--- config.mk ---
export PLATFORM = ihp-sg13g2
export DESIGN_NAME = mips_multicycle_ctrl
export DESIGN_NICKNAME = d
export VERILOG_FILES = /design/src/rtl/mips_multicycle_ctrl.sv
export SDC_FILE = /design/constraint.sdc
export NUM_CORES = 1
export LEC_CHECK = 0
export BUFFER_PORTS_ARGS = -buffer_cell sg13g2_buf_2
export CORE_MARGIN = 24
export CORE_UTILIZATION = 39
export CTS_BUF_LIST = sg13g2_buf_4
export CTS_CLUSTER_DIAMETER = 60
export DETAILED_ROUTE_END_ITERATION = 7
export PLACE_DENSITY = 0.81
export SLEW_MARGIN = 10
export SYNTH_ARGS = -nofsm -noshare
export SYNTH_HDL_FRONTEND = slang
export SYNTH_SLANG_ARGS = --single-unit
--- constraint.sdc ---
create_clock -name clk -period 0.95 [get_ports clk]
set_input_delay 0.19 -clock clk [delete_from_list [all_inputs] [get_ports clk]]
set_output_delay 0.19 -clock clk [all_outputs]
set_load 0.02 [all_outputs]
--- src/rtl/mips_multicycle_ctrl.sv ---
// Multicycle MIPS control FSM: sequences the shared ALU, register file and unified memory port.
// Optional performance counters are built when MC_CTRL_PERFCNT_EN is defined.
module mips_multicycle_ctrl (
    input  logic        clk,
    input  logic        rst,
    input  logic [5:0]  op,
    input  logic [5:0]  funct,
    input  logic        mem_ready,
    output logic        mem_req,
    output logic        mem_we,
    output logic        iord,
    output logic        ir_write,
    output logic        pc_write,
    output logic        branch,
    output logic [1:0]  pc_src,
    output logic        alu_src_a,
    output logic [1:0]  alu_src_b,
    output logic [2:0]  alu_control,
    output logic        reg_dst,
    output logic        mem_to_reg,
    output logic        reg_write,
    output logic        instr_done,
    output logic        illegal,
    output logic [3:0]  state,
    output logic [31:0] cycle_cnt,
    output logic [31:0] instret_cnt
);
    typedef enum logic [3:0] {
        S_FETCH  = 4'd0,  S_DECODE = 4'd1,  S_MEMADR = 4'd2,  S_MEMRD  = 4'd3,
        S_MEMWB  = 4'd4,  S_MEMWR  = 4'd5,  S_EXEC   = 4'd6,  S_ALUWB  = 4'd7,
        S_BRANCH = 4'd8,  S_ADDIEX = 4'd9,  S_ADDIWB = 4'd10, S_JUMP   = 4'd11,
        S_TRAP   = 4'd15
    } state_e;

    state_e      state_q, state_d;
    logic        illegal_q;
    logic        funct_ok;
    logic [2:0]  funct_alu;

    always_comb begin
        funct_ok  = 1'b1;
        funct_alu = 3'b000;
        case (funct)
            6'b100000: funct_alu = 3'b010;
            6'b100010: funct_alu = 3'b110;
            6'b100100: funct_alu = 3'b000;
            6'b100101: funct_alu = 3'b001;
            6'b101010: funct_alu = 3'b111;
            default:   funct_ok  = 1'b0;
        endcase
    end

    always_ff @(posedge clk or posedge rst) begin
        if (rst) begin
            state_q   <= S_FETCH;
            illegal_q <= 1'b0;
        end else begin
            state_q <= state_d;
            if (state_d == S_TRAP)
                illegal_q <= 1'b1;
        end
    end

    always_comb begin
        state_d = state_q;
        case (state_q)
            S_FETCH:  if (mem_ready) state_d = S_DECODE;
            S_DECODE: begin
                case (op)
                    6'b000000:            state_d = S_EXEC;
                    6'b100011, 6'b101011: state_d = S_MEMADR;
                    6'b000100:            state_d = S_BRANCH;
                    6'b001000:            state_d = S_ADDIEX;
                    6'b000010:            state_d = S_JUMP;
                    default:              state_d = S_TRAP;
                endcase
            end
            S_MEMADR: state_d = (op == 6'b101011) ? S_MEMWR : S_MEMRD;
            S_MEMRD:  if (mem_ready) state_d = S_MEMWB;
            S_MEMWR:  if (mem_ready) state_d = S_FETCH;
            S_EXEC:   state_d = funct_ok ? S_ALUWB : S_TRAP;
            S_MEMWB, S_ALUWB, S_BRANCH, S_ADDIWB, S_JUMP: state_d = S_FETCH;
            S_ADDIEX: state_d = S_ADDIWB;
            S_TRAP:   state_d = S_TRAP;
            default:  state_d = S_TRAP;
        endcase
    end

    always_comb begin
        mem_req     = 1'b0;
        mem_we      = 1'b0;
        iord        = 1'b0;
        ir_write    = 1'b0;
        pc_write    = 1'b0;
        branch      = 1'b0;
        pc_src      = 2'b00;
        alu_src_a   = 1'b0;
        alu_src_b   = 2'b00;
        alu_control = 3'b000;
        reg_dst     = 1'b0;
        mem_to_reg  = 1'b0;
        reg_write   = 1'b0;
        instr_done  = 1'b0;
        case (state_q)
            S_FETCH: begin
                mem_req     = 1'b1;
                alu_src_b   = 2'b01;
                alu_control = 3'b010;
                ir_write    = mem_ready;
                pc_write    = mem_ready;
            end
            S_DECODE: begin
                alu_src_b   = 2'b11;
                alu_control = 3'b010;
            end
            S_MEMADR, S_ADDIEX: begin
                alu_src_a   = 1'b1;
                alu_src_b   = 2'b10;
                alu_control = 3'b010;
            end
            S_MEMRD: begin
                mem_req = 1'b1;
                iord    = 1'b1;
            end
            S_MEMWB: begin
                reg_write  = 1'b1;
                mem_to_reg = 1'b1;
                instr_done = 1'b1;
            end
            S_MEMWR: begin
                mem_req    = 1'b1;
                mem_we     = 1'b1;
                iord       = 1'b1;
                instr_done = mem_ready;
            end
            S_EXEC: begin
                alu_src_a   = 1'b1;
                alu_control = funct_alu;
            end
            S_ALUWB: begin
                reg_write  = 1'b1;
                reg_dst    = 1'b1;
                instr_done = 1'b1;
            end
            S_BRANCH: begin
                alu_src_a   = 1'b1;
                alu_control = 3'b110;
                branch      = 1'b1;
                pc_src      = 2'b01;
                instr_done  = 1'b1;
            end
            S_ADDIWB: begin
                reg_write  = 1'b1;
                instr_done = 1'b1;
            end
            S_JUMP: begin
                pc_write   = 1'b1;
                pc_src     = 2'b10;
                instr_done = 1'b1;
            end
            default: ;
        endcase
        // Reset must release the memory port immediately, not at the next edge.
        if (rst) begin
            mem_req = 1'b0;
            mem_we  = 1'b0;
        end
    end

    assign state   = state_q;
    assign illegal = illegal_q;

`ifdef MC_CTRL_PERFCNT_EN
    logic [31:0] cycle_cnt_q, instret_cnt_q;

    always_ff @(posedge clk or posedge rst) begin
        if (rst) begin
            cycle_cnt_q   <= 32'd0;
            instret_cnt_q <= 32'd0;
        end else begin
            cycle_cnt_q <= cycle_cnt_q + 32'd1;
            if (instr_done)
                instret_cnt_q <= instret_cnt_q + 32'd1;
        end
    end

    assign cycle_cnt   = cycle_cnt_q;
    assign instret_cnt = instret_cnt_q;
`else
    assign cycle_cnt   = 32'd0;
    assign instret_cnt = 32'd0;
`endif
endmodule
--- ihp-sg13g2_excerpts/config.mk ---
# Some lines of ihp-sg13g2/config.mk
# A value set with ?= is a default, which the design's own settings replace.
export DONT_USE_CELLS += \
sg13g2_lgcp_1 \
sg13g2_sighold \
sg13g2_slgcp_1 \
sg13g2_dfrbp_2
export IO_PLACER_V ?= Metal2
export IO_PLACER_H ?= Metal3
export CORE_MARGIN ?= 17.5
export PLACE_DENSITY ?= 0.65
export MIN_ROUTING_LAYER    ?= Metal2
export MAX_ROUTING_LAYER    ?= Metal5
--- ihp-sg13g2_excerpts/tech.lef ---
# Some lines of ihp-sg13g2/lef/sg13g2_tech.lef
LAYER Metal2
  TYPE ROUTING ;
  DIRECTION VERTICAL ;
  PITCH 0.48 ;
  WIDTH 0.20 ;
END Metal2
LAYER Metal3
  TYPE ROUTING ;
  DIRECTION HORIZONTAL ;
  PITCH 0.42 ;
  WIDTH 0.20 ;
END Metal3
LAYER Metal4
  TYPE ROUTING ;
  DIRECTION VERTICAL ;
  PITCH 0.48 ;
  WIDTH 0.20 ;
END Metal4
LAYER Metal5
  TYPE ROUTING ;
  DIRECTION HORIZONTAL ;
  PITCH 0.42 ;
  WIDTH 0.20 ;
END Metal5
# Some lines of ihp-sg13g2/lef/sg13g2_stdcell.lef
SITE CoreSite
  CLASS CORE ;
  SIZE 0.48 BY 3.78 ;
END CoreSite
--- ihp-sg13g2_excerpts/setRC.tcl ---
# Some lines of ihp-sg13g2/setRC.tcl
# kohm/um and pF/um, for estimates until the routed wires are extracted.
set_layer_rc -layer Metal2 -resistance 2.53519E-03 -capacitance 1.69121E-04
set_layer_rc -layer Metal3 -resistance 1.54329E-03 -capacitance 1.82832E-04
set_layer_rc -layer Metal4 -resistance 6.31424E-04 -capacitance 1.66454E-04
set_layer_rc -layer Metal5 -resistance 6.84051E-04 -capacitance 8.57431E-05
set_wire_rc -signal -resistance 2.07259E-03 -capacitance 1.73072E-04
set_wire_rc -clock -resistance 2.48603E-03 -capacitance 1.44812E-04
--- ihp-sg13g2_excerpts/cells.lib ---
/* An excerpt, not the whole library; the values are those that the flow read. Cells: for some kinds
   of gate, the type with the most total area after synthesis of the first run. It also covers part
   of the worst setup path after layout of the first run. Some of that path's arcs have their delay
   table, in full. The other tables are samples, cut to their first index points. Everything else is
   left out. */
/* ihp-sg13g2/lib/sg13g2_stdcell_typ_1p20V_25C.lib */
library (sg13g2_stdcell_typ_1p20V_25C) {
  delay_model : table_lookup;
  capacitive_load_unit (1,pf);
  leakage_power_unit : "1pW";
  time_unit : "1ns";
  voltage_unit : "1V";
  nom_temperature : 25;
  nom_voltage : 1.2;
  operating_conditions (sg13g2_stdcell_typ_1p20V_25C) {
    process : 1;
    temperature : 25;
    voltage : 1.2;
  }
  power_lut_template (POWER_7x7ds1) {
    variable_1 : input_transition_time;
    variable_2 : total_output_net_capacitance;
  }
  lu_table_template (TIMING_DELAY_7x7ds1) {
    variable_1 : input_net_transition;
    variable_2 : total_output_net_capacitance;
  }
  power_lut_template (passive_POWER_7x1ds1) {
    variable_1 : input_transition_time;
  }
  cell (sg13g2_a21oi_1) {
    area : 9.072;
    cell_leakage_power : 114.477;
    pin (Y) {
      direction : "output";
      function : "!((A1*A2)+B1)";
    }
    pin (A1) {
      direction : "input";
      capacitance : 0.00301392;
    }
    pin (A2) {
      direction : "input";
      capacitance : 0.00304949;
    }
    pin (B1) {
      direction : "input";
      capacitance : 0.00287829;
    }
  }
  cell (sg13g2_buf_1) {
    area : 7.2576;
    cell_leakage_power : 110.317;
    pin (X) {
      direction : "output";
      function : "A";
      internal_power () {
        related_pin : "A";
        rise_power (POWER_7x7ds1) {
          index_1 ("0.0186, 0.0966");
          index_2 ("0.001, 0.0234");
          values ( \
            "0.00571442, 0.00612442", \
            "0.00544305, 0.00577911" \
          );
        }
      }
    }
    pin (A) {
      direction : "input";
      capacitance : 0.00226339;
    }
  }
  cell (sg13g2_dfrbpq_1) {
    area : 48.9888;
    cell_leakage_power : 510.516;
    pin (Q) {
      direction : "output";
      function : "IQ";
    }
    pin (CLK) {
      direction : "input";
      capacitance : 0.00276968;
      internal_power () {
        rise_power (passive_POWER_7x1ds1) {
          index_1 ("0.0186, 0.0966");
          values ( \
            "0.0110468, 0.0106605" \
          );
        }
      }
    }
    pin (D) {
      direction : "input";
      capacitance : 0.00141962;
    }
    pin (RESET_B) {
      direction : "input";
      capacitance : 0.00508666;
    }
    ff (IQ,IQN) {
      clear : "RESET_B'";
      clocked_on : "CLK";
      next_state : "D";
    }
  }
  cell (sg13g2_nor3_2) {
    area : 16.3296;
    pin (Y) {
      direction : "output";
      function : "!(A+B+C)";
      timing () {
        related_pin : "C";
        timing_sense : negative_unate;
        timing_type : combinational;
        cell_rise (TIMING_DELAY_7x7ds1) {
          index_1 ("0.0186, 0.0966, 0.174, 0.3294, 0.6408, 1.263, 2.5074");
          index_2 ("0.001, 0.0468, 0.078, 0.1296, 0.216, 0.36, 0.6");
          values ( \
            "0.0462979, 0.253526, 0.390759, 0.617562, 0.997037, 1.62928, 2.68308", \
            "0.0695274, 0.282839, 0.420789, 0.648393, 1.02916, 1.66096, 2.71514", \
            "0.0837911, 0.313448, 0.451341, 0.678827, 1.05892, 1.69223, 2.74592", \
            "0.103388, 0.372808, 0.514885, 0.74282, 1.1224, 1.75539, 2.80949", \
            "0.131708, 0.469908, 0.631673, 0.872589, 1.25616, 1.88833, 2.94145", \
            "0.171893, 0.606864, 0.806901, 1.08925, 1.50625, 2.1514, 3.20189", \
            "0.229713, 0.794729, 1.05377, 1.40776, 1.91268, 2.63493, 3.73142" \
          );
        }
      }
    }
    pin (A) {
      direction : "input";
      capacitance : 0.00575969;
    }
    pin (B) {
      direction : "input";
      capacitance : 0.0057518;
    }
    pin (C) {
      direction : "input";
      capacitance : 0.00557185;
    }
  }
  cell (sg13g2_o21ai_1) {
    area : 9.072;
    cell_leakage_power : 126.64;
    pin (Y) {
      direction : "output";
      function : "!((A1+A2)*B1)";
    }
    pin (A1) {
      direction : "input";
      capacitance : 0.00337155;
    }
    pin (A2) {
      direction : "input";
      capacitance : 0.0033406;
    }
    pin (B1) {
      direction : "input";
      capacitance : 0.00320963;
    }
  }
  cell (sg13g2_or2_1) {
    area : 9.072;
    pin (X) {
      direction : "output";
      function : "(A+B)";
      timing () {
        related_pin : "B";
        timing_sense : positive_unate;
        timing_type : combinational;
        cell_rise (TIMING_DELAY_7x7ds1) {
          index_1 ("0.0186, 0.0966, 0.174, 0.3294, 0.6408, 1.263, 2.5074");
          index_2 ("0.001, 0.0234, 0.039, 0.0648, 0.108, 0.18, 0.3");
          values ( \
            "0.0521907, 0.117816, 0.161141, 0.232647, 0.352077, 0.551049, 0.882594", \
            "0.0863646, 0.152687, 0.196159, 0.267878, 0.387377, 0.586647, 0.917926", \
            "0.107793, 0.174958, 0.218268, 0.289655, 0.40913, 0.608383, 0.940146", \
            "0.137422, 0.208057, 0.251153, 0.322367, 0.44155, 0.640166, 0.97187", \
            "0.17784, 0.256269, 0.299015, 0.369789, 0.488455, 0.687615, 1.01918", \
            "0.228646, 0.320902, 0.363674, 0.434384, 0.553135, 0.751489, 1.08225", \
            "0.29044, 0.405485, 0.452266, 0.524548, 0.644337, 0.84397, 1.17449" \
          );
        }
      }
    }
    pin (A) {
      direction : "input";
      capacitance : 0.00246875;
    }
    pin (B) {
      direction : "input";
      capacitance : 0.00229712;
    }
  }
}
The excerpt's cells in the synthesized netlist of the first run --
Cells by type:
- buf_1 | number 65, area 471.7 sq um
- dfrbpq_1 | number 5, area 244.9 sq um
- o21ai_1 | number 13, area 117.9 sq um
- a21oi_1 | number 9, area 81.6 sq um
- or2_1 | number 5, area 45.4 sq um
- types not in the excerpt (24) | number 75, area 716.6 sq um
- all cells | number 172, area 1678.2 sq um

Slew, load and delay along the final worst setup path of the first run --
With extracted wires. A load is pins plus wire; the timer also models wire resistance, so a delay can differ from the table's value at that load.
Launch: kind register -> output, launch clock arrival 0.1558 ns
Arc by arc:
- dfrbpq_2 | timing arc CLK -> Q, transitions rise -> fall, input wire delay 0.0000 ns, slew at the input 0.0292 ns, load capacitance 0.0382 pF, arc delay 0.2221 ns, output arrival 0.3780 ns
- buf_8 | timing arc A -> X, transitions fall -> fall, input wire delay 0.0005 ns, slew at the input 0.0713 ns, load capacitance 0.0294 pF, arc delay 0.0981 ns, output arrival 0.4766 ns
- nor2_2 | timing arc A -> Y, transitions fall -> rise, input wire delay 0.0003 ns, slew at the input 0.0276 ns, load capacitance 0.0179 pF, arc delay 0.0930 ns, output arrival 0.5699 ns
- nand2_2 | timing arc A -> Y, transitions rise -> fall, input wire delay 0.0001 ns, slew at the input 0.0910 ns, load capacitance 0.0080 pF, arc delay 0.0654 ns, output arrival 0.6354 ns
- nor3_2 | timing arc C -> Y, transitions fall -> rise, input wire delay 0.0001 ns, slew at the input 0.0472 ns, load capacitance 0.0102 pF, arc delay 0.0971 ns, output arrival 0.7326 ns
- or2_1 | timing arc B -> X, transitions rise -> rise, input wire delay 0.0001 ns, slew at the input 0.1000 ns, load capacitance 0.0053 pF, arc delay 0.0999 ns, output arrival 0.8326 ns
- buf_2 | timing arc A -> X, transitions rise -> rise, input wire delay 0.0001 ns, slew at the input 0.0334 ns, load capacitance 0.0260 pF, arc delay 0.1012 ns, output arrival 0.9339 ns
At the end point: arrival 0.9346 ns, data required time 0.7600 ns, setup slack -0.1746 ns

==> results of run 1 <==
[kinds of logic (layout without fill, tap and decap cells)]
| family | count (synthesis) | in the layout |
|---|---|---|
| XOR/XNOR | 2 | 2 |
| other | 1 | 64 |
| AND/OR/NAND/NOR | 58 | 58 |
| flip-flops | 5 | 5 |
| AO/OA/AOI/OAI | 28 | 28 |
| buffers and inverters | 78 | 98 |
[path summary, 6_finish.rpt]
path	start	slack, ps	endpoint
min reg2reg	illegal$_DFFE_PP0P_	340	illegal$_DFFE_PP0P_
max reg2reg	state[0]$_DFF_PP0_	-90	state[2]$_DFF_PP0_
min	op[0]	340	state[2]$_DFF_PP0_
max in group asynchronous	rst	550	illegal$_DFFE_PP0P_
max	state[3]$_DFF_PP0_	-170	pc_write
min in group asynchronous	rst	380	state[1]$_DFF_PP0_
[routing by layer]
layer   vias up  wire (µm)  share of wire
Metal5        -         25         0.0036
Metal1      610          -              -
Metal3       57       2790           0.41
Metal2      552       3760           0.55
Metal4        2        279          0.041
[power groups by stage]
| stage | clock (W) | combinational (W) | sequential (W) |
|---|---|---|---|
| 6_report | 0.000177 | 0.000181 | 0.000256 |
| 5_1_grt | 0.000191 | 0.000203 | 0.000255 |
| 4_1_cts | 0.000178 | 0.000162 | 0.000256 |
| 3_5_place_dp | 0 | 0.000161 | 0.000257 |
| 3_3_place_gp | 0 | 0.000160 | 0.000257 |
| 2_1_floorplan | 0 | 0.000173 | 0.000257 |
[sequential cells by signal, summed over array words and instances (netlist names)]
name and cells:
state 4, illegal 1
[per-stage QoR]
step                setup TNS [ps]  area, µm²  hold WS (ps)   util  cells
floorplan                    -43.0       2180           343      -    235
global placement             -19.1       2200           306  0.558    231
detailed placement           -70.0       2200           333  0.558    231
CTS                          -1280       2580           342  0.654    251
global route                 -2880       2750           359  0.698    255
finish                       -1820       2750           341  0.698    255
[final cells by class]
cell class	instances	share of cell area
clock buffers	3	0.0158
clock inverters	1	0.00198
inverters	8	0.0250
multi-input cells	88	0.343
flip-flops and latches	5	0.0916
tie cells	64	0.169
repair buffers	86	0.354
[worst min-delay path, delay by kind of cell]
kind                   cells  cell delay, ps
buffers and inverters      1              60
and+or+nand+nor            4             180
[synth_stat cells (2+ instances only)]
| cell | instances |
|---|---|
| nor2_1 | 7 |
| inv_1 | 7 |
| o21ai_1 | 13 |
| nand2b_1 | 5 |
| nor3_1 | 8 |
| nor2b_1 | 3 |
| a22oi_1 | 3 |
| buf_2 | 3 |
| nand3_1 | 6 |
| a21oi_1 | 9 |
| or2_1 | 5 |
| xnor2_1 | 2 |
| dfrbpq_1 | 5 |
| nor2b_2 | 2 |
| nand2_1 | 11 |
| nor4_1 | 2 |
| buf_8 | 2 |
| nand4_1 | 3 |
| and2_1 | 2 |
| buf_1 | 65 |
[timing repair]
| item | in CTS | in global routing |
|---|---|---|
| pin swaps | 10 | 8 |
| setup buffers | 16 | 4 |
| endpoints found under the setup margin | 19 | 22 |
| cloned | 0 | 0 |
| resized for setup | 28 | 21 |
==> metrics.csv, run 1 <==
stage,metric,value,unit
global_route,grt_max_degree,9,
global_route,busiest_layer,Metal2,
yosys,synthDistinctLibCells,29,
floorplanning,dieArea,12900,µm²
yosys,yosysTopAreaCell,buf_1,
outcome,violations,negative setup slack,
clock_tree,cts_root_buf,buf_4,
layout,area_growth,64.1,%
yosys,synthXorXnorAreaFrac,0.0173,
power_and_ir_drop,clockPowerShare,0.288,
critical_path,cp.buffers_inverters,2,
power_and_ir_drop,power_frac_comb,0.295,
layout,final.fill_count,183,
clock_tree,cts_sinks,5,
power_and_ir_drop,total_power,0.000613,W
sta,min_period,1120,ps
worst_hold_path,hold_depth,5,
yosys,synthTopCellsByArea,"buf_1, dfrbpq_1, o21ai_1",
floorplanning,ioPinCount,102,
yosys,synth_seq_cells,5,
yosys,yosysWarnings,1,
drt,drt-total-wl,6860,µm
worst_hold_path,hold_path_class,in2reg,
critical_path,cp_slowest_cell,dfrbpq_2,
global_route,track_usage,0.0663,
layout,layout_commonest_cell,tielo,
global_route,first_global_vias,1211,
clock_tree,cts_made_buffers,3,
critical_path,required,760,ps
global_route,antenna_found_initial,0,
drt,drtIter0Drc,87,
clock_tree,cts.clk_slew.worst_paths,30,ps
drt,antenna_left,0,
power_and_ir_drop,power.switching,0.000208,W
yosys,syn_avg_cell_area,9.76,µm²
floorplanning,tap_cells,0,
clock_tree,clock_latency,160,ps
sta,clock.fmax,0.889,GHz
sta,fin_crit_sh,1.18,
sta,rsz0062_at_grt,true,
floorplanning,num_rows,16,
power_and_ir_drop,switching_share,0.340,
global_route,overflow,0,
outcome,status,"complete, but fails checks",
yosys,synth-seq-area-share,0.146,
global_route,grt_use_metal3,0.0991,
yosys,synth_compound_area_frac,0.163,
drt,drt_pre_antenna_iters,4,
drt,vias_per_cell,4.79,
critical_path,worstRegToRegCells,8,
sta,setup_ws,-175,ps
sta,finalHoldViolCount,0,
power_and_ir_drop,powerDensity,223,nW/µm²
clock_tree,htree_levels,1,
floorplanning,core-area,3950,µm²
layout,layout-drive-gt1-share,0.365,
global_route,gr-usage-metal2,0.175,
global_route,grt_pass1_wl,9050,µm
critical_path,worstSetupEndpointType,primary output,
clock_tree,cts_max_path_buffers,2,
drt,wire_per_inst,26.9,µm
placement,hpwl,4970,µm
floorplanning,die_w,114,µm
sta,setup_viol,21,
yosys,yosys.area_share.simple,0.310,
power_and_ir_drop,ir_drop,2.14,mV
yosys,synth_comb_area_leader,buffers and inverters,
placement,io_buffers,37,
placement,pre_cts_ws,-39.5,ps
sta,worst_pin_slew,186,ps
critical_path,start_kind,flip-flop,
layout,final_nets,271,
clock_tree,holdBufCountCts,0,
sta,fin_worst_skew,2.27,ps
layout,diodes,0,
placement,gp_congestion,0.542,
floorplanning,initial_core_util,0.425,
critical_path,cp_cell_sequence,buf_8 > nor2_2 > nand2_2 > nor3_2 > or2_1 > buf_2,
yosys,synth_mux_area_frac,0,
power_and_ir_drop,seq_power_share,0.417,
yosys,synth_cells,172,
yosys,synthFlopType,dfrbpq_1,
critical_path,critPathKind,reg2out,
power_and_ir_drop,p_int,0.000405,W
run,max-cap-violations,0,
critical_path,worst-path-stages,6,
layout,register_area,252,µm²
yosys,netlist_area,1680,µm²
drt,route.detailed.drc,0,
drt,num_vias,1221,
layout,multiInputGateArea,943,µm²
floorplanning,die_h,114,µm
yosys,yosysTopAreaCellShare,0.281,
sta,max_slew_margin,0.926,
critical_path,critical-path-top-delay-family,simple AND/OR/NAND/NOR gates,
critical_path,critPathMaxStageDelay,220,ps
sta,drv_fanout,0,
global_route,grt_util_metal4,0.000746,
clock_tree,cts_tree,built,
critical_path,worstPathArrival,930,ps
critical_path,crit_path_max_fanout,4,
sta,drv_slew,0,
layout,mostFrequentLayoutCells,"tielo, buf_2, buf_1",
power_and_ir_drop,leakagePower,99.9,nW
Power figures use the tool's default switching activity.
==> inputs of run 2 (changes only) <==
- SETUP_SLACK_MARGIN: not set -> 0.3
==> run 2 against run 1 <==
Non-clock buffer count unchanged. Clock skew increased by 1.2 ps. Highest routed layer is now Metal4. First-iteration DRC count increased by 40%. The run still ends with negative setup slack unresolved.
==> metrics.csv, run 2 (synthesis results as in run 1) <==
stage,metric,value,unit
power_and_ir_drop,switching_share,0.342,
floorplanning,ioPinCount,102,
critical_path,worstPathArrival,960,ps
clock_tree,htree_levels,1,
power_and_ir_drop,clockPowerShare,0.291,
outcome,violations,negative setup slack,
critical_path,critPathKind,reg2out,
sta,worst_pin_slew,187,ps
floorplanning,tap_cells,0,
layout,layout_commonest_cell,tielo,
sta,fin_worst_skew,3.50,ps
global_route,grt_pass1_wl,8810,µm
global_route,grt_max_degree,9,
drt,drt-total-wl,6790,µm
floorplanning,core-area,3950,µm²
run,max-cap-violations,0,
power_and_ir_drop,leakagePower,94.6,nW
drt,wire_per_inst,26.6,µm
sta,fin_crit_sh,1.21,
outcome,status,"complete, but fails checks",
sta,holdWs,360,ps
layout,design_area,2740,µm²
layout,final.fill_count,203,
floorplanning,num_rows,16,
critical_path,crit_path_max_fanout,6,
drt,num_vias,1201,
critical_path,endpoint,iord,
clock_tree,cts.clk_slew.worst_paths,30,ps
placement,gp_congestion,0.578,
power_and_ir_drop,seq_power_share,0.417,
clock_tree,cts_root_buf,buf_4,
placement,io_buffers,37,
layout,mostFrequentLayoutCells,"tielo, buf_2, buf_1",
drt,drtIter0Drc,122,
critical_path,worstRegToRegCells,8,
sta,setup_tns,-2320,ps
critical_path,start_kind,flip-flop,
layout,register_area,254,µm²
critical_path,rrSetupSlack,-170,ps
clock_tree,cts_tree,built,
drt,drt_pre_antenna_iters,4,
drt,antenna_left,0,
power_and_ir_drop,power.switching,0.000210,W
critical_path,crit_start,state[1]$_DFF_PP0_,
floorplanning,die_w,114,µm
drt,vias_per_cell,4.71,
power_and_ir_drop,ir_drop,1.16,mV
critical_path,r2r_end,illegal$_DFFE_PP0P_,
floorplanning,die_h,114,µm
clock_tree,cts_made_buffers,3,
layout,multiInputGateArea,954,µm²
layout,layout-drive-gt1-share,0.380,
power_and_ir_drop,total_power,0.000614,W
critical_path,required,760,ps
global_route,overflow,0,
floorplanning,dieArea,12900,µm²
layout,diodes,0,
sta,max_slew_margin,0.925,
clock_tree,cts_sinks,5,
global_route,first_global_vias,1172,
sta,rsz0062_at_grt,true,
placement,placed_area,2220,µm²
placement,hpwl,5090,µm
layout,area_growth,63.2,%
sta,clock.fmax,0.873,GHz
sta,setup_viol,22,
clock_tree,cts_max_path_buffers,2,
drt,route.detailed.drc,0,
layout,largest_reg_flops,4,
global_route,antenna_found_initial,0,
power_and_ir_drop,p_int,0.000404,W
power_and_ir_drop,power_frac_comb,0.293,
sta,min_period,1150,ps
critical_path,r2r_start,state[1]$_DFF_PP0_,
clock_tree,clock_latency,160,ps
sta,drv_slew,0,
critical_path,worstSetupEndpointType,primary output,
sta,setup_ws,-196,ps
sta,finalHoldViolCount,0,
sta,drv_fanout,0,
power_and_ir_drop,powerDensity,224,nW/µm²
layout,final_nets,271,
clock_tree,holdBufCountCts,0,
worst_hold_path,hold_path_class,in2reg,
global_route,track_usage,0.0646,
floorplanning,initial_core_util,0.425,
## run 2: worst min-delay path by stage
stage                              startpoint                  end  slack [ps]  cells after the start
final                                   op[0]   state[2]$_DFF_PP0_         360                      5
after CTS                 illegal$_DFFE_PP0P_  illegal$_DFFE_PP0P_         330                      2
after floorplan           illegal$_DFFE_PP0P_  illegal$_DFFE_PP0P_         340                      2
after global placement    illegal$_DFFE_PP0P_  illegal$_DFFE_PP0P_         310                      2
after detailed placement  illegal$_DFFE_PP0P_  illegal$_DFFE_PP0P_         310                      2
after global routing                    op[0]   state[2]$_DFF_PP0_         390                      5
## run 2: critical path, cell delays in order, from the launching register on
cell      delay (ps)
dfrbpq_2         220
buf_8             90
buf_1             90
buf_8             80
nand2b_2         120
a21oi_2          100
buf_8            100
## run 2: timing repair
action | 4_1_cts | 5_1_grt
endpoints found under the hold margin | 0 | 0
resized for setup | 20 | 23
pin swaps | 9 | 14
setup buffers | 17 | 6
setup endpoints to repair | 28 | 28
## run 2: power by group through the flow
| stage | sequential, W | clock, W | combinational [W] |
|---|---|---|---|
| 2_1_floorplan | 0.000258 | 0 | 0.000173 |
| 3_3_place_gp | 0.000258 | 0 | 0.000159 |
| 3_5_place_dp | 0.000258 | 0 | 0.000160 |
| 4_1_cts | 0.000256 | 0.000179 | 0.000161 |
| 5_1_grt | 0.000256 | 0.000197 | 0.000200 |
| 6_report | 0.000256 | 0.000178 | 0.000180 |
## run 2: routing by layer
metal   up-vias  GRT usage  wire length, µm
Metal5        -          0                0
Metal4        0    0.00112              434
Metal3       59     0.0939             2830
Metal2      540      0.173             3530
Metal1      602          -                -
## run 2: layout make-up
cell class,instances,area share
clock buffer,3,0.0159
clock inverter,1,0.00199
inverter,8,0.0212
multi-input combinational,88,0.348
sequential,5,0.0927
tie,64,0.170
timing repair buffer,86,0.350
## run 2: stage by stage
stage          utilization  setup slack, ps  instances
2_1_floorplan            -            -24.0        235
3_3_place_gp         0.563            -16.5        228
3_5_place_dp         0.563            -32.4        228
4_1_cts              0.644             -158        249
5_1_grt              0.694             -239        255
6_report             0.694             -196        255
==> inputs of run 3 (changes only) <==
- PLACE_DENSITY: 0.81 -> 0.79
- clock period: 0.95 -> 1.1 ns (I/O delays scaled with it)
==> run 3 against run 2 <==
The run still ends with negative setup slack unresolved. Cell count fell by 7.1%. Count of clock-buffer cells in the layout stayed put. Register-to-register slack gained 110 ps. Worst setup slack gained 130 ps. Global-route usage decreased by 0.80 points. Non-clock buffer count down 18. Via count down 11%. Critical path type is now reg2reg.
==> metrics.csv, run 3 (synthesis results as in run 1) <==
stage,metric,value,unit
run,max-cap-violations,0,
critical_path,worstSetupEndpointType,flip-flop,
global_route,grt_use_metal3,0.0897,
layout,area_growth,49.6,%
critical_path,worst_path_most_repeated_cell,buf_1,
critical_path,rrSetupSlack,-60,ps
placement,gp_congestion,0.561,
floorplanning,ioPinCount,102,
critical_path,cp_cell_sequence,buf_1 > nor2b_2 > o21ai_1 > buf_1 > buf_1 > buf_2 > o21ai_1 > a21oi_2 > a22oi_1,
power_and_ir_drop,leakagePower,110,nW
power_and_ir_drop,powerDensity,208,nW/µm²
clock_tree,cts_max_path_buffers,2,
drt,drtIter0Drc,80,
sta,worst_pin_slew,189,ps
floorplanning,core-area,3950,µm²
clock_tree,clock_latency,160,ps
layout,mostFrequentLayoutCells,"tielo, buf_2, buf_1",
placement,hpwl,4760,µm
global_route,grt_max_degree,9,
critical_path,critPathKind,reg2reg,
critical_path,worstRegToRegCells,9,
sta,fin_worst_skew,0.300,ps
layout,final_nets,253,
global_route,antenna_found_initial,0,
drt,num_vias,1067,
placement,io_buffers,37,
sta,drv_slew,0,
layout,layout_commonest_cell,tielo,
floorplanning,tap_cells,0,
global_route,track_usage,0.0566,
critical_path,cp.buffers_inverters,4,
global_route,grt_util_metal4,0.00112,
critical_path,crit_path_max_fanout,6,
global_route,first_global_vias,1080,
clock_tree,cts_made_buffers,3,
critical_path,r2r_start,state[0]$_DFF_PP0_,
sta,finalHoldViolCount,0,
outcome,violations,negative setup slack,
outcome,status,"complete, but fails checks",
drt,route.detailed.drc,0,
layout,largest_reg_flops,4,
sta,setup_ws,-64.8,ps
floorplanning,die_w,114,µm
clock_tree,htree_levels,1,
sta,holdWs,309,ps
sta,setup_tns,-295,ps
sta,drv_fanout,0,
placement,pre_cts_ws,57.0,ps
floorplanning,num_rows,16,
global_route,overflow,0,
floorplanning,initial_core_util,0.425,
critical_path,worst-path-stages,9,
critical_path,endpoint,illegal$_DFFE_PP0P_,
drt,drt_pre_antenna_iters,4,
global_route,busiest_layer,Metal2,
critical_path,start_kind,flip-flop,
drt,antenna_left,0,
power_and_ir_drop,total_power,0.000522,W
layout,final_util,0.636,
critical_path,required,1130,ps
sta,rsz0062_at_grt,true,
sta,setup_viol,10,
critical_path,worstPathArrival,1200,ps
sta,clock.fmax,0.859,GHz
drt,vias_per_cell,4.50,
clock_tree,holdBufCountCts,0,
layout,final.fill_count,202,
global_route,gr-usage-metal2,0.142,
critical_path,cp_slowest_cell,dfrbpq_2,
critical_path,critPathMaxStageDelay,210,ps
drt,wire_per_inst,24.7,µm
power_and_ir_drop,ir_drop,1.53,mV
clock_tree,cts_root_buf,buf_4,
floorplanning,dieArea,12900,µm²
drt,drt-total-wl,5850,µm
sta,fin_crit_sh,1.06,
sta,min_period,1160,ps
sta,max_slew_margin,0.925,
worst_hold_path,hold_path_class,reg2reg,
critical_path,r2r_end,illegal$_DFFE_PP0P_,
clock_tree,cts_tree,built,
layout,diodes,0,
clock_tree,cts.clk_slew.worst_paths,30,ps
critical_path,crit_start,state[0]$_DFF_PP0_,
layout,layout-drive-gt1-share,0.338,
floorplanning,die_h,114,µm
clock_tree,cts_sinks,5,
critical_path,critical-path-top-delay-family,buffers and inverters,
global_route,grt_pass1_wl,7780,µm
## run 3: how the worst min path moves through the flow
stage	from	end	cells after the start
2_1_floorplan	illegal$_DFFE_PP0P_	illegal$_DFFE_PP0P_	2
3_3_place_gp	illegal$_DFFE_PP0P_	illegal$_DFFE_PP0P_	2
3_5_place_dp	illegal$_DFFE_PP0P_	illegal$_DFFE_PP0P_	2
4_1_cts	illegal$_DFFE_PP0P_	illegal$_DFFE_PP0P_	2
5_1_grt	illegal$_DFFE_PP0P_	illegal$_DFFE_PP0P_	2
6_report	illegal$_DFFE_PP0P_	illegal$_DFFE_PP0P_	2
## run 3: report_power, final
part           total [W]  internal, W  switching [W]
sequential      0.000221     0.000221              0
clock           0.000151     0.000102      0.0000491
combinational   0.000150    0.0000233       0.000127
## run 3: layer usage
layer / wire [µm] / part of all wire
Metal2: 3240 / 0.55
Metal3: 2560 / 0.44
Metal5: 0 / 0
Metal4: 55 / 0.0094
## run 3: final cells by class
type	count	area (µm²)	area share
multi-input cells	88	925	0.368
repair buffers	68	762	0.303
tie cells	64	464	0.185
flip-flops and latches	5	252	0.100
inverters	8	58.1	0.0231
clock buffers	3	43.5	0.0173
clock inverters	1	5.44	0.00217
## run 3: stage by stage
step / cell area [µm²] / std cells
after CTS: 2380 / 232
final: 2510 / 237
after global routing: 2510 / 237
after detailed placement: 2100 / 212
after floorplan: 2240 / 235
after global placement: 2100 / 212
## run 3: timing repair
action,CTS,global route
pin swaps,8,6
resized for setup,16,9
hold endpoints to repair,0,0
setup endpoints to repair,25,26
setup buffers,16,5
## run 3: worst reg2reg max path, stage by stage, from the launching register on
cell and delay, ps:
dfrbpq_2 210, buf_1 130, nor2b_2 70, o21ai_1 130, buf_1 110, buf_1 70
buf_2 90, o21ai_1 70, a21oi_2 90, a22oi_1 60
